**src/rtl/regs_bus_arb.sv**
```systemverilog
// regs_bus_arb: two-master arbiter/sequencer for the register-file bus.
//
// Accepts 4-phase requests from master 0 (UART command parser) and master 1
// (on-chip requester), grants them round-robin, turns each request into one
// slave bus cycle (write strobe or read request/ack) and bounds read waits
// with a timeout.
//
// Ports:
//   CK_i, ARST_i                    clock (rising edge), async active-high reset
//   Mn_REQ_i/WE_i/ADRs_i/WDATs_i    master n request level, direction, address, write data
//   Mn_ACK_o/ERR_o/RDATs_o          master n completion pulse, timeout flag, read data
//   S_ADRs_o/S_WDATs_o              slave address / write data, held per transaction
//   S_WT_o, S_RD_REQ_o              slave write strobe pulse, read request level
//   S_RD_ACK_i, S_RDATs_i           slave read done pulse and read data
//   GNTs_o, BUSY_o                  one-hot grant, sequencer busy
module regs_bus_arb #(
    parameter int C_DAT_W  = 8,
    parameter int C_ADR_W  = 4,
    parameter int C_TO_CYC = 200
) (
    input  logic               CK_i,
    input  logic               ARST_i,
    input  logic               M0_REQ_i,
    input  logic               M0_WE_i,
    input  logic [C_ADR_W-1:0] M0_ADRs_i,
    input  logic [C_DAT_W-1:0] M0_WDATs_i,
    output logic               M0_ACK_o,
    output logic               M0_ERR_o,
    output logic [C_DAT_W-1:0] M0_RDATs_o,
    input  logic               M1_REQ_i,
    input  logic               M1_WE_i,
    input  logic [C_ADR_W-1:0] M1_ADRs_i,
    input  logic [C_DAT_W-1:0] M1_WDATs_i,
    output logic               M1_ACK_o,
    output logic               M1_ERR_o,
    output logic [C_DAT_W-1:0] M1_RDATs_o,
    output logic [C_ADR_W-1:0] S_ADRs_o,
    output logic [C_DAT_W-1:0] S_WDATs_o,
    output logic               S_WT_o,
    output logic               S_RD_REQ_o,
    input  logic               S_RD_ACK_i,
    input  logic [C_DAT_W-1:0] S_RDATs_i,
    output logic [1:0]         GNTs_o,
    output logic               BUSY_o
);

    localparam int C_CNT_W = (C_TO_CYC > 1) ? $clog2(C_TO_CYC) : 1;
    localparam logic [C_CNT_W-1:0] C_CNT_LAST = C_CNT_W'(C_TO_CYC - 1);
    localparam logic [C_CNT_W-1:0] C_CNT_SAT  = {C_CNT_W{1'b1}};

    typedef enum logic [2:0] {
        ST_IDLE    = 3'd0,
        ST_WRITE   = 3'd1,
        ST_RD_WAIT = 3'd2,
        ST_DONE    = 3'd3,
        ST_REL     = 3'd4
    } state_t;

    state_t                   r_state;
    logic                     r_last;
    logic                     r_win;
    logic                     r_we;
    logic [C_CNT_W-1:0]       r_cnt;
    logic [C_ADR_W-1:0]       r_adr;
    logic [C_DAT_W-1:0]       r_wdat;
    logic                     r_wt;
    logic                     r_rd_req;
    logic                     r_busy;
    logic [1:0]               r_gnt;
    logic [1:0]               r_ack;
    logic [1:0]               r_err;
    logic [1:0][C_DAT_W-1:0]  r_rdat;

    logic                     w_any_req;
    logic                     w_win;
    logic                     w_win_we;
    logic [C_ADR_W-1:0]       w_win_adr;
    logic [C_DAT_W-1:0]       w_win_wdat;
    logic                     w_win_req;

    // Arbitration: on contention the master that was not served last wins.
    always_comb begin
        w_any_req = M0_REQ_i | M1_REQ_i;
        if (M0_REQ_i && M1_REQ_i) begin
            w_win = ~r_last;
        end else begin
            w_win = M1_REQ_i;
        end
        if (w_win) begin
            w_win_we   = M1_WE_i;
            w_win_adr  = M1_ADRs_i;
            w_win_wdat = M1_WDATs_i;
        end else begin
            w_win_we   = M0_WE_i;
            w_win_adr  = M0_ADRs_i;
            w_win_wdat = M0_WDATs_i;
        end
    end

    assign w_win_req = r_win ? M1_REQ_i : M0_REQ_i;

    // Transaction sequencer with all bus and master outputs registered.
    always_ff @(posedge CK_i or posedge ARST_i) begin
        if (ARST_i) begin
            r_state  <= ST_IDLE;
            r_last   <= 1'b1;
            r_win    <= 1'b0;
            r_we     <= 1'b0;
            r_cnt    <= '0;
            r_adr    <= '0;
            r_wdat   <= '0;
            r_wt     <= 1'b0;
            r_rd_req <= 1'b0;
            r_busy   <= 1'b0;
            r_gnt    <= 2'b00;
            r_ack    <= 2'b00;
            r_err    <= 2'b00;
            r_rdat   <= '0;
        end else begin
            r_wt  <= 1'b0;
            r_ack <= 2'b00;
            case (r_state)
                ST_IDLE: begin
                    if (w_any_req) begin
                        r_win  <= w_win;
                        r_we   <= w_win_we;
                        r_adr  <= w_win_adr;
                        r_wdat <= w_win_wdat;
                        r_gnt  <= w_win ? 2'b10 : 2'b01;
                        r_busy <= 1'b1;
                        r_cnt  <= '0;
                        if (w_win_we) begin
                            r_wt    <= 1'b1;
                            r_state <= ST_WRITE;
                        end else begin
                            r_rd_req <= 1'b1;
                            r_state  <= ST_RD_WAIT;
                        end
                    end else begin
                        r_state <= ST_IDLE;
                    end
                end
                ST_WRITE: begin
                    r_ack[r_win] <= 1'b1;
                    r_err[r_win] <= 1'b0;
                    r_state      <= ST_DONE;
                end
                ST_RD_WAIT: begin
                    // A slave ack in the timeout cycle still counts as success.
                    if (S_RD_ACK_i) begin
                        r_rd_req      <= 1'b0;
                        r_ack[r_win]  <= 1'b1;
                        r_err[r_win]  <= 1'b0;
                        r_rdat[r_win] <= S_RDATs_i;
                        r_state       <= ST_DONE;
                    end else if (r_cnt == C_CNT_LAST) begin
                        r_rd_req      <= 1'b0;
                        r_ack[r_win]  <= 1'b1;
                        r_err[r_win]  <= 1'b1;
                        r_rdat[r_win] <= {C_DAT_W{1'b1}};
                        r_state       <= ST_DONE;
                    end else if (r_cnt != C_CNT_SAT) begin
                        r_cnt <= r_cnt + C_CNT_W'(1);
                    end else begin
                        r_cnt <= r_cnt;
                    end
                end
                ST_DONE: begin
                    r_last  <= r_win;
                    r_state <= ST_REL;
                end
                ST_REL: begin
                    // Hold the grant until the winner finishes its handshake.
                    if (!w_win_req) begin
                        r_gnt   <= 2'b00;
                        r_busy  <= 1'b0;
                        r_state <= ST_IDLE;
                    end else begin
                        r_state <= ST_REL;
                    end
                end
                default: begin
                    r_gnt    <= 2'b00;
                    r_busy   <= 1'b0;
                    r_rd_req <= 1'b0;
                    r_state  <= ST_IDLE;
                end
            endcase
        end
    end

    assign M0_ACK_o   = r_ack[0];
    assign M0_ERR_o   = r_err[0];
    assign M0_RDATs_o = r_rdat[0];
    assign M1_ACK_o   = r_ack[1];
    assign M1_ERR_o   = r_err[1];
    assign M1_RDATs_o = r_rdat[1];
    assign S_ADRs_o   = r_adr;
    assign S_WDATs_o  = r_wdat;
    assign S_WT_o     = r_wt;
    assign S_RD_REQ_o = r_rd_req;
    assign GNTs_o     = r_gnt;
    assign BUSY_o     = r_busy;

endmodule

```
**config.mk**
```make
export PLATFORM = ihp-sg13g2
export DESIGN_NAME = regs_bus_arb
export DESIGN_NICKNAME = d
export VERILOG_FILES = /design/src/rtl/regs_bus_arb.sv
export SDC_FILE = /design/constraint.sdc
export NUM_CORES = 1
export LEC_CHECK = 0
export BUFFER_PORTS_ARGS = -buffer_cell sg13g2_buf_2
export CORE_ASPECT_RATIO = 2
export CORE_MARGIN = 30
export CORE_UTILIZATION = 40
export CTS_CLUSTER_SIZE = 4
export DETAILED_ROUTE_END_ITERATION = 10
export GPL_ROUTABILITY_DRIVEN = 0
export GPL_TIMING_DRIVEN = 0
export PLACE_DENSITY_LB_ADDON = 0.08
export SETUP_SLACK_MARGIN = 0.5
export SYNTH_ARGS = -nofsm -noshare
export SYNTH_HDL_FRONTEND = slang
export SYNTH_SLANG_ARGS = --single-unit
```
**constraint.sdc**
```tcl
create_clock -name CK_i -period 3.8 [get_ports CK_i]
set_input_delay 0.76 -clock CK_i [delete_from_list [all_inputs] [get_ports CK_i]]
set_output_delay 0.76 -clock CK_i [all_outputs]
set_load 0.1 [all_outputs]
```
==> impl_metrics.py, run 1 <==
metrics = {
    "clocking": {
        "cts.sink_count": 50,
        "cts_made_buffers": 9,
        "post_cts.repair.setup_buffers": 0,
        "clockRootBuffer": "buf_8",
        "postCtsHoldBufs": 0,
        "cts-resized-gates": 0,
        "htree_levels": 3,
        "clkSlewWorstSetupHoldPaths_ns": 0.03,
        "cts_tree": "built",
        "clk_latency_ns": 0.18,
        "cts_buffer_depth": 2,
    },
    "power": {
        "comb_power_share_pct": 44.6,
        "p_total_uw": 2500,
        "vdd_drop_max_uv": 2700,
        "p_leak_uw": 0.346,
        "clkPwrFrac_pct": 12.5,
        "power_density_nw_per_um2": 465,
        "p_int_uw": 1490,
        "sw_frac_of_total_pct": 40.5,
        "seqPwrFrac_pct": 42.8,
        "power_switching_uw": 1010,
    },
    "timing": {
        "relSlewSlack_pct": 83.8,
        "max_freq_mhz": 538,
        "tns_ns": 0,
        "rsz0062_at_grt": "false",
        "drv_fanout": 0,
        "fin_crit_ns": 1.86,
        "finClkSkew_ns": 0.00617,
        "min_period_over_period_pct": 48.9,
        "setup_violations": 0,
        "hold_viol": 0,
        "slew_violations": 0,
        "worst_pin_slew_ns": 0.406,
    },
    "detailed_routing": {
        "wl_metal2_um": 5400,
        "route.metal4.wl_um": 86,
        "dr_wl_metal3_um": 3920,
        "drtIter0Drc": 66,
        "wl_per_cell_um": 30.0,
        "vias": 1798,
        "drt-total-wl_um": 9410,
        "drt_first_pass_iters": 4,
        "drc": 0,
        "ant_nets": 0,
        "viasPerCell": 5.73,
    },
    "worst_hold_path": {
        "min_to": "GNTs_o[1]",
        "timing.hold.worst.start": "GNTs_o[1]",
        "worstHoldPathCells": 2,
        "min_path_type": "reg2reg",
    },
    "die": {
        "num_rows": 38,
        "ios": 76,
        "tap_cells": 0,
        "dieArea_um2": 27700,
        "initial_core_util_pct": 41.4,
        "dieHeight_um": 207,
        "die_w_um": 134,
        "core_area_um2": 10500,
    },
    "cells_and_area": {
        "n_fill_cell": 618,
        "finalNetCount": 349,
        "antenna_cells": 0,
        "area_growth_pct": 23.8,
        "drive_above_1_share_pct": 31.2,
        "final_util_pct": 51.3,
        "multiInputGateArea_um2": 1760,
        "regArea_um2": 2450,
        "instances_no_fill": 314,
    },
    "critical_path": {
        "reg2reg_from": "r_state[2]",
        "critical_path.most_common_cell": "buf_2",
        "crit_buf_inv": 5,
        "cp.required_ns": 3.86,
        "path_delay_family": "buffers and inverters",
        "rr_worst_depth": 8,
        "crit_path_start_kind": "primary input",
        "crit_arrival_ns": 1.92,
        "crit_chain": "buf_2 -> nor2_1 -> nor4_1 -> buf_2 -> buf_1 -> buf_2 -> buf_1 -> mux2_1",
        "critPathKind": "in2reg",
        "worstReg2RegEnd": "S_WDATs_o[6]",
        "cp_max_fo": 8,
        "crit_slowest_cell": "buf_1",
        "cpPeakStageDelay_ns": 0.22,
        "r2r_setup_slack_ns": 2.20,
        "end_kind": "register",
    },
    "global_route": {
        "grt_usage_pct": 4.80,
        "antenna_found_initial": 0,
        "grt_pass1_vias": 1933,
        "grt_pass1_wl_um": 13900,
        "grt_max_degree": 9,
        "overflow": 0,
    },
    "yosys": {
        "ys_seq_area_share_pct": 56.5,
        "yosys-top-cells-area": "dfrbpq_1 56%, mux2_1 18%, o21ai_1 4.4%",
        "ys_types": 33,
        "syn_area_per_cell_um2": 20.8,
        "synth_nets": 248,
        "yosysWarnings": 1,
        "yosysTopAreaCellShare_pct": 56.5,
        "synthesis.area_um2": 4340,
        "synthMostInstantiatedCell": "dfrbpq_1",
        "syn_inst": 209,
        "ys_seq_elements": 50,
        "synth_commonest_cells": "50 x dfrbpq_1, 44 x mux2_1, 21 x o21ai_1",
        "synth_flop_cell": "dfrbpq_1",
        "synth_top_area_cell": "dfrbpq_1",
    },
    "flow_run": {
        "maxCapViolCount": 0,
    },
    "placed_design": {
        "place_inst": 299,
        "io_buffers": 75,
        "dp_hpwl_um": 7700,
    },
    "status": {
        "status": "complete, no violations",
    },
}
cell usage in the layout (no fill, tap or decap), types with 3 or more instances in the layout:
cell	netlist	final
a21o_1	5	5
and2_1	3	3
buf_1	5	20
buf_2	5	80
buf_8	0	9
dfrbpq_1	50	50
inv_1	9	15
mux2_1	44	44
nand2_1	15	15
nand2b_1	12	12
nand3b_1	3	3
nor2_1	9	9
o21ai_1	21	21
worst reg2reg max path: stages, from the launching register on:
cell and delay (ns):
dfrbpq_1 0.16, buf_2 0.07, buf_1 0.14, nor4_1 0.17, buf_2 0.13, buf_1 0.22, buf_2 0.15, buf_1 0.22
mux2_1 0.21
how the worst max path moves through the flow:
| stage | from | end | slack, ns | depth (start not counted) |
|---|---|---|---|---|
| 6_report | M0_REQ_i | S_WDATs_o[6] | 1.94 | 8 |
| 5_1_grt | M0_REQ_i | S_WDATs_o[6] | 1.84 | 8 |
| 4_1_cts | M0_REQ_i | S_WDATs_o[5] | 1.93 | 8 |
| 3_5_place_dp | M0_REQ_i | S_WDATs_o[5] | 1.73 | 8 |
| 3_3_place_gp | ARST_i | r_ack[0] | 1.54 | 2 |
| 2_1_floorplan | ARST_i | BUSY_o | 1.96 | 1 |
registers in the layout (all words and copies together), names as in the netlist:
| name | cells |
|---|---|
| r_state | 3 |
| r_ack | 2 |
| r_win | 1 |
| r_cnt | 8 |
| M0_RDATs_o | 8 |
| S_ADRs_o | 4 |
| BUSY_o | 1 |
| S_WDATs_o | 8 |
| r_err | 2 |
| S_RD_REQ_o | 1 |
| r_last | 1 |
| M1_RDATs_o | 8 |
| GNTs_o | 2 |
| S_WT_o | 1 |
layout make-up:
cell class / count / share of cell area (%)
Clock buffer: 9 / 3.95
Buffer: 10 / 1.52
Multi-Input combinational cell: 140 / 32.7
Timing Repair Buffer: 90 / 14.7
Inverter: 9 / 0.912
Clock inverter: 6 / 0.608
Sequential cell: 50 / 45.6
metrics by stage:
stage                     cell area (um2)  setup WS [ns]  hold WS, ns
after detailed placement             5130           1.73        0.286
after CTS                            5370           1.93        0.295
final                                5370           1.94        0.287
after floorplan                      4340           1.96        0.264
after global placement               5020           1.54        0.275
after global routing                 5370           1.84        0.312
power groups by stage:
stage	sequential (uW)	combinational (uW)	clock, uW
detailed placement	1080	1140	0
floorplan	1620	330	0
CTS	1070	1130	318
global placement	1080	1110	0
finish	1070	1110	313
global route	1090	1180	335
layer usage:
| layer | up-vias | part of all wire, % | track usage (%) |
|---|---|---|---|
| Metal1 | 975 | - | - |
| Metal2 | 802 | 57 | 12.6 |
| Metal5 | - | 0 | 0 |
| Metal4 | 0 | 0.91 | 0 |
| Metal3 | 21 | 42 | 7.20 |
cells by family after synthesis:
logic type	Yosys count	share of synthesized area, %
buffers and inverters	19	3.01
and+or+nand+nor	63	14.1
DFF	50	56.5
xor gates and xnor gates	1	0.335
AOI/OAI and AO/OA	31	7.19
muxes	45	18.9
Note: power is estimated with default switching activity, not from simulation.
==> run 2, diff against run 1 <==
==> constraint.sdc (replaced) <==
create_clock -name CK_i -period 1.6 [get_ports CK_i]
set_input_delay 0.32 -clock CK_i [delete_from_list [all_inputs] [get_ports CK_i]]
set_output_delay 0.32 -clock CK_i [all_outputs]
set_load 0.1 [all_outputs]
==> run 2 against run 1 <==
First-iteration DRC count rose by 26%; setup slack got worse by 1.4 ns; cell count rose by 10%; sequential power rose by 140%; via count rose by 8.7%; non-clock buffer count rose by 31; core utilization rose by 5.0 points; global-route usage rose by 0.30 points; clock power rose by 140%; flip-flop and latch count did not move; power rose to 2.5 times the previous value; count of clock-buffer cells in the layout rose by 1; largest cell class unchanged.
==> impl_metrics.py, run 2 (synthesized netlist as in run 1, its figures left out) <==
metrics = {
    "detailed_routing": {
        "drt-total-wl_um": 10200,
        "wl_per_cell_um": 29.5,
        "ant_nets": 0,
        "vias": 1954,
        "drc": 0,
        "viasPerCell": 5.65,
        "drt_first_pass_iters": 4,
        "drtIter0Drc": 83,
    },
    "die": {
        "dieHeight_um": 207,
        "dieArea_um2": 27700,
        "num_rows": 38,
        "ios": 76,
        "tap_cells": 0,
        "die_w_um": 134,
        "initial_core_util_pct": 41.4,
        "core_area_um2": 10500,
    },
    "placed_design": {
        "placed_cell_area_um2": 5150,
        "io_buffers": 75,
        "place_inst": 299,
        "dpl_worst_slack_ns": -0.0283,
        "dp_hpwl_um": 7960,
    },
    "critical_path": {
        "critPathKind": "reg2reg",
        "cp_max_fo": 8,
        "cpPeakStageDelay_ns": 0.20,
        "path_delay_family": "simple AND/OR/NAND/NOR gates",
        "crit_chain": "nand3_1 -> nor4_2 -> nor2_2 -> or3_1 -> buf_8 -> mux2_1",
        "crit_buf_inv": 1,
        "cp.depth": 6,
        "cp.required_ns": 1.66,
        "crit_arrival_ns": 1.16,
        "rr_worst_depth": 6,
        "crit_path_start_kind": "register",
        "crit_slowest_cell": "dfrbpq_2",
        "end_kind": "register",
    },
    "global_route": {
        "overflow": 0,
        "antenna_found_initial": 0,
        "grt_pass1_wl_um": 14700,
        "grt_max_degree": 9,
        "grt_usage_pct": 5.10,
        "grt_pass1_vias": 1975,
    },
    "clocking": {
        "cts_made_buffers": 9,
        "clockRootBuffer": "buf_8",
        "cts_tree": "built",
        "cts.sink_count": 50,
        "htree_levels": 3,
        "cts_buffer_depth": 2,
        "clk_latency_ns": 0.18,
        "clkSlewWorstSetupHoldPaths_ns": 0.03,
    },
    "timing": {
        "drv_fanout": 0,
        "tns_ns": 0,
        "setup_ws_ns": 0.498,
        "rsz0062_at_grt": "true",
        "hold_viol": 0,
        "fin_crit_ns": 1.10,
        "finClkSkew_ns": 0.00377,
        "slew_violations": 0,
        "setup_violations": 0,
        "relSlewSlack_pct": 90.0,
        "min_period_over_period_pct": 68.9,
        "max_freq_mhz": 908,
        "worst_pin_slew_ns": 0.250,
    },
    "cells_and_area": {
        "stdcell_area_um2": 5900,
        "finalNetCount": 380,
        "antenna_cells": 0,
        "mostFrequentLayoutCells": "82 x buf_2, 44 x dfrbpq_1, 44 x mux2_1",
        "area_growth_pct": 36.0,
        "final_common_cell": "buf_2",
        "drive_above_1_share_pct": 36.4,
        "instances_no_fill": 346,
    },
    "worst_hold_path": {
        "min_path_type": "reg2reg",
        "worstHoldPathCells": 2,
    },
    "flow_run": {
        "maxCapViolCount": 0,
    },
    "power": {
        "power_switching_uw": 2490,
        "p_int_uw": 3820,
        "power_density_nw_per_um2": 1070,
        "vdd_drop_max_uv": 9240,
        "comb_power_share_pct": 47.9,
        "clkPwrFrac_pct": 11.8,
        "p_leak_uw": 0.330,
        "sw_frac_of_total_pct": 39.4,
        "seqPwrFrac_pct": 40.3,
    },
    "status": {
        "status": "complete, no violations",
    },
}
-- run 2: cell types whose count changed in the layout (fill, tap and decap cells not counted), sizes merged --
cell / before / now
buf: 109 / 141
-- run 2: final cells by class --
type,count,area [um2]
timing repair buffer,121,1200
multi-input combinational,140,1780
sequential,50,2460
inverter,9,56.2
clock buffer,10,220
fill,581,4580
buffer,10,147
clock inverter,6,32.7
-- run 2: final timing paths --
| check | endpoint | from | slack, ns |
|---|---|---|---|
| max in group asynchronous | r_ack[0] | ARST_i | 0.64 |
| min in group asynchronous | r_cnt[5] | ARST_i | 0.54 |
| hold / removal | GNTs_o[1] | GNTs_o[1] | 0.29 |
| setup reg to reg | M0_RDATs_o[4] | r_cnt[2] | 0.50 |
| hold reg to reg | GNTs_o[1] | GNTs_o[1] | 0.29 |
| setup / recovery | M0_RDATs_o[4] | r_cnt[2] | 0.50 |
-- run 2: timing repair --
item                       CTS  global route
pin swaps                    8            13
setup endpoints to repair   39            44
setup buffers               17            14
hold endpoints to repair     0             0
hold buffers                 0             0
resized for setup           23            17
cloned                       0             0
-- run 2: worst min-delay path, cell delays in order, from the launching register on --
cell      delay [ns]
dfrbpq_1        0.18
nand2_1         0.04
o21ai_1         0.04
-- run 2: routing by layer --
metal,GRT usage [%],vias to the layer above,routed length [um]
Metal5,0,-,0
Metal1,-,1045,-
Metal2,13.8,885,5940
Metal4,0,0,123
Metal3,7.35,24,4130
-- run 2: power groups by stage --
stage	logic, uW	registers [uW]	clock network [uW]
after floorplan	789	3860	0
after global placement	2650	2560	0
after detailed placement	2700	2560	0
after CTS	2880	2560	762
after global routing	3180	2590	805
final	3020	2550	745
-- run 2: stage by stage --
stage | util [%] | power (uW) | hold slack (ns)
final | 56.3 | 6320 | 0.289
after global routing | 56.3 | 6570 | 0.318
after CTS | 54.0 | 6200 | 0.290
after detailed placement | 49.1 | 5270 | 0.280
after global placement | 48.1 | 5220 | 0.273
after floorplan | - | 4650 | 0.264
==> run 3, diff against run 2 <==
--- a/config.mk
+++ b/config.mk
@@ -5,6 +5,7 @@
 export SDC_FILE = /design/constraint.sdc
 export NUM_CORES = 1
 export LEC_CHECK = 0
+export ABC_AREA = 1
 export BUFFER_PORTS_ARGS = -buffer_cell sg13g2_buf_2
 export CORE_ASPECT_RATIO = 2
 export CORE_MARGIN = 30
==> constraint.sdc (replaced) <==
create_clock -name CK_i -period 1 [get_ports CK_i]
set_input_delay 0.2 -clock CK_i [delete_from_list [all_inputs] [get_ports CK_i]]
set_output_delay 0.2 -clock CK_i [all_outputs]
set_load 0.1 [all_outputs]
==> run 3 against run 2 <==
Cell count up 39%; hold slack got worse by 0.096 ns; largest power group unchanged; critical path depth up 2; sequential share of layout area fell by 12 points; design area up 45%; the run now ends with setup timing unresolved; area after synthesis shrank 2.1%; critical path type unchanged; via count rose by 44%; non-clock buffer count up 71.
==> impl_metrics.py, run 3 <==
metrics = {
    "die": {
        "dieHeight_um": 206,
        "core_area_um2": 10400,
        "tap_cells": 0,
        "num_rows": 38,
        "dieArea_um2": 27300,
        "die_w_um": 133,
        "ios": 76,
        "initial_core_util_pct": 40.8,
    },
    "yosys": {
        "ys_types": 19,
        "synth_nets": 313,
        "syn_inst": 274,
        "synth_flop_cell": "dfrbpq_1",
        "yosysTopAreaCellShare_pct": 57.7,
        "synthMostInstantiatedCell": "nand2_1",
        "yosys-top-cells-area": "dfrbpq_1 58%, nand2_1 11%, o21ai_1 4.7%",
        "syn_area_per_cell_um2": 15.5,
        "ys_seq_elements": 50,
        "synth_top_area_cell": "dfrbpq_1",
        "ys_seq_area_share_pct": 57.7,
        "yosysWarnings": 1,
        "synth_commonest_cells": "66 x nand2_1, 50 x dfrbpq_1, 35 x inv_1",
        "synthesis.area_um2": 4250,
    },
    "power": {
        "clkPwrFrac_pct": 8.5,
        "p_int_uw": 9060,
        "comb_power_share_pct": 59.1,
        "seqPwrFrac_pct": 32.3,
        "sw_frac_of_total_pct": 37.2,
        "vdd_drop_max_uv": 24900,
        "p_leak_uw": 0.238,
        "power_switching_uw": 5360,
        "power_density_nw_per_um2": 1680,
    },
    "cells_and_area": {
        "final_common_cell": "buf_1",
        "n_fill_cell": 346,
        "mostFrequentLayoutCells": "81 x buf_1, 52 x buf_16, 50 x buf_2",
        "antenna_cells": 0,
        "multiInputGateArea_um2": 1710,
        "final_util_pct": 82.3,
        "regArea_um2": 2530,
        "area_growth_pct": 102,
        "finalNetCount": 516,
        "drive_above_1_share_pct": 49.6,
        "instances_no_fill": 482,
    },
    "clocking": {
        "clk_latency_ns": 0.18,
        "htree_levels": 3,
        "clkSlewWorstSetupHoldPaths_ns": 0.03,
        "cts.sink_count": 50,
        "cts_tree": "built",
        "cts_made_buffers": 9,
        "clockRootBuffer": "buf_8",
        "cts_buffer_depth": 2,
    },
    "placed_design": {
        "place_inst": 368,
        "io_buffers": 75,
        "dp_hpwl_um": 8870,
    },
    "worst_hold_path": {
        "min_path_type": "in2reg",
        "timing.hold.worst.start": "M1_ADRs_i[1]",
        "worstHoldPathCells": 3,
        "min_to": "S_ADRs_o[1]",
    },
    "timing": {
        "setup_ws_ns": -0.206,
        "hold_viol": 0,
        "relSlewSlack_pct": 93.4,
        "slew_violations": 0,
        "fin_crit_ns": 1.21,
        "max_freq_mhz": 829,
        "setup_violations": 44,
        "rsz0062_at_grt": "true",
        "worst_pin_slew_ns": 0.165,
        "min_period_over_period_pct": 121,
        "finClkSkew_ns": 0.00382,
        "drv_fanout": 0,
    },
    "status": {
        "status": "finished with violations",
        "violations": "setup timing",
    },
    "critical_path": {
        "end_kind": "register",
        "r2r_setup_slack_ns": -0.21,
        "worstReg2RegEnd": "M0_RDATs_o[1]",
        "crit_slowest_cell": "dfrbpq_2",
        "crit_arrival_ns": 1.24,
        "reg2reg_from": "r_cnt[5]",
        "cp_max_fo": 8,
        "crit_chain": "nor3_2 -> nand4_1 -> nand2_1 -> nand3_1 -> buf_4 -> buf_8 -> buf_16 -> o21ai_1",
        "crit_path_start_kind": "register",
        "cp.required_ns": 1.04,
        "rr_worst_depth": 8,
        "cpPeakStageDelay_ns": 0.21,
        "critPathKind": "reg2reg",
    },
    "detailed_routing": {
        "drt_first_pass_iters": 4,
        "drc": 0,
        "wl_per_cell_um": 31.2,
        "drt-total-wl_um": 15100,
        "vias": 2822,
        "viasPerCell": 5.85,
        "ant_nets": 0,
        "drtIter0Drc": 136,
    },
    "global_route": {
        "gr-max-usage-layer": "Metal2",
        "grt_usage_pct": 6.94,
        "overflow": 0,
        "grt_max_degree": 9,
        "antenna_found_initial": 0,
        "grt_pass1_vias": 2623,
        "grt_pass1_wl_um": 20100,
        "grt.metal3_usage_pct": 9.32,
        "metal4_usage_pct": 0,
        "grtUsagemetal2_pct": 19.7,
    },
    "flow_run": {
        "maxCapViolCount": 0,
    },
}
## run 3: cell types whose count changed after synthesis, sizes merged, moves of 3 or more
cell,previous run,this run
a21o,5,2
a21oi,3,14
a22oi,1,12
and2,3,0
inv,9,35
mux2,45,0
nand2,17,69
nand2b,12,2
nand3,2,13
nor2,10,26
nor3,2,13
nor4,3,0
## run 3: worst max path at each step
stage,startpoint,to,cells past startpoint
final,r_cnt[5],M0_RDATs_o[1],8
after global routing,r_cnt[7],M0_RDATs_o[1],9
after CTS,r_cnt[0],r_cnt[7],11
after detailed placement,M1_REQ_i,S_WDATs_o[2],9
after global placement,r_state[1],r_cnt[4],8
after floorplan,r_cnt[1],r_cnt[0],7
## run 3: layout make-up
cell class                      instances  share of cell area (%)
Clock buffer                           10                    2.56
Multi-Input combinational cell        179                    19.9
Inverter                               35                    2.99
Clock inverter                          6                   0.381
Timing Repair Buffer                  192                    41.6
Buffer                                 10                    3.03
Sequential cell                        50                    29.6
## run 3: logic make-up after synthesis
kind of cell / after synthesis / share of synthesized area [%]
AOI/OAI and AO/OA: 50 / 11.4
buffers and inverters: 45 / 6.67
DFF: 50 / 57.7
and+or+nand+nor: 129 / 24.3
## run 3: worst max-delay path: cells and delay by family (launching register included)
family          cells  cell delay, ns
flops               1            0.21
buf+inv             3            0.28
simple gates        4            0.45
compound gates      1            0.11
## run 3: per-stage QoR
step	setup TNS (ns)	power, uW	cell area, um2	hold WS, ns	setup slack (ns)
global route	-7.03	14900	8570	0.179	-0.283
CTS	-1.75	13900	8210	0.182	-0.134
floorplan	-0.0676	8010	4660	0.279	-0.00847
global placement	-3.70	8970	5340	0.277	-0.251
detailed placement	-18.17	9120	5480	0.281	-0.579
finish	-4.35	14400	8570	0.194	-0.206
## run 3: routing by layer
metal	vias to the layer above	wire [um]	share of wire (%)
Metal5	-	0	0
Metal4	0	819	5.4
Metal3	125	5620	37
Metal2	1357	8620	57
Metal1	1340	-	-
## run 3: repair_timing
| action | 4_1_cts | 5_1_grt |
|---|---|---|
| pin swaps | 23 | 20 |
| resized for setup | 198 | 19 |
| hold buffers | 0 | 0 |
| setup endpoints to repair | 136 | 90 |
| setup buffers | 71 | 27 |
## run 3: power groups by stage
stage	registers [uW]	logic, uW	clock network, uW
after CTS	4640	8000	1220
after global placement	4310	4660	0
after detailed placement	4320	4800	0
after global routing	4730	8870	1310
after floorplan	6560	1450	0
final	4660	8530	1230
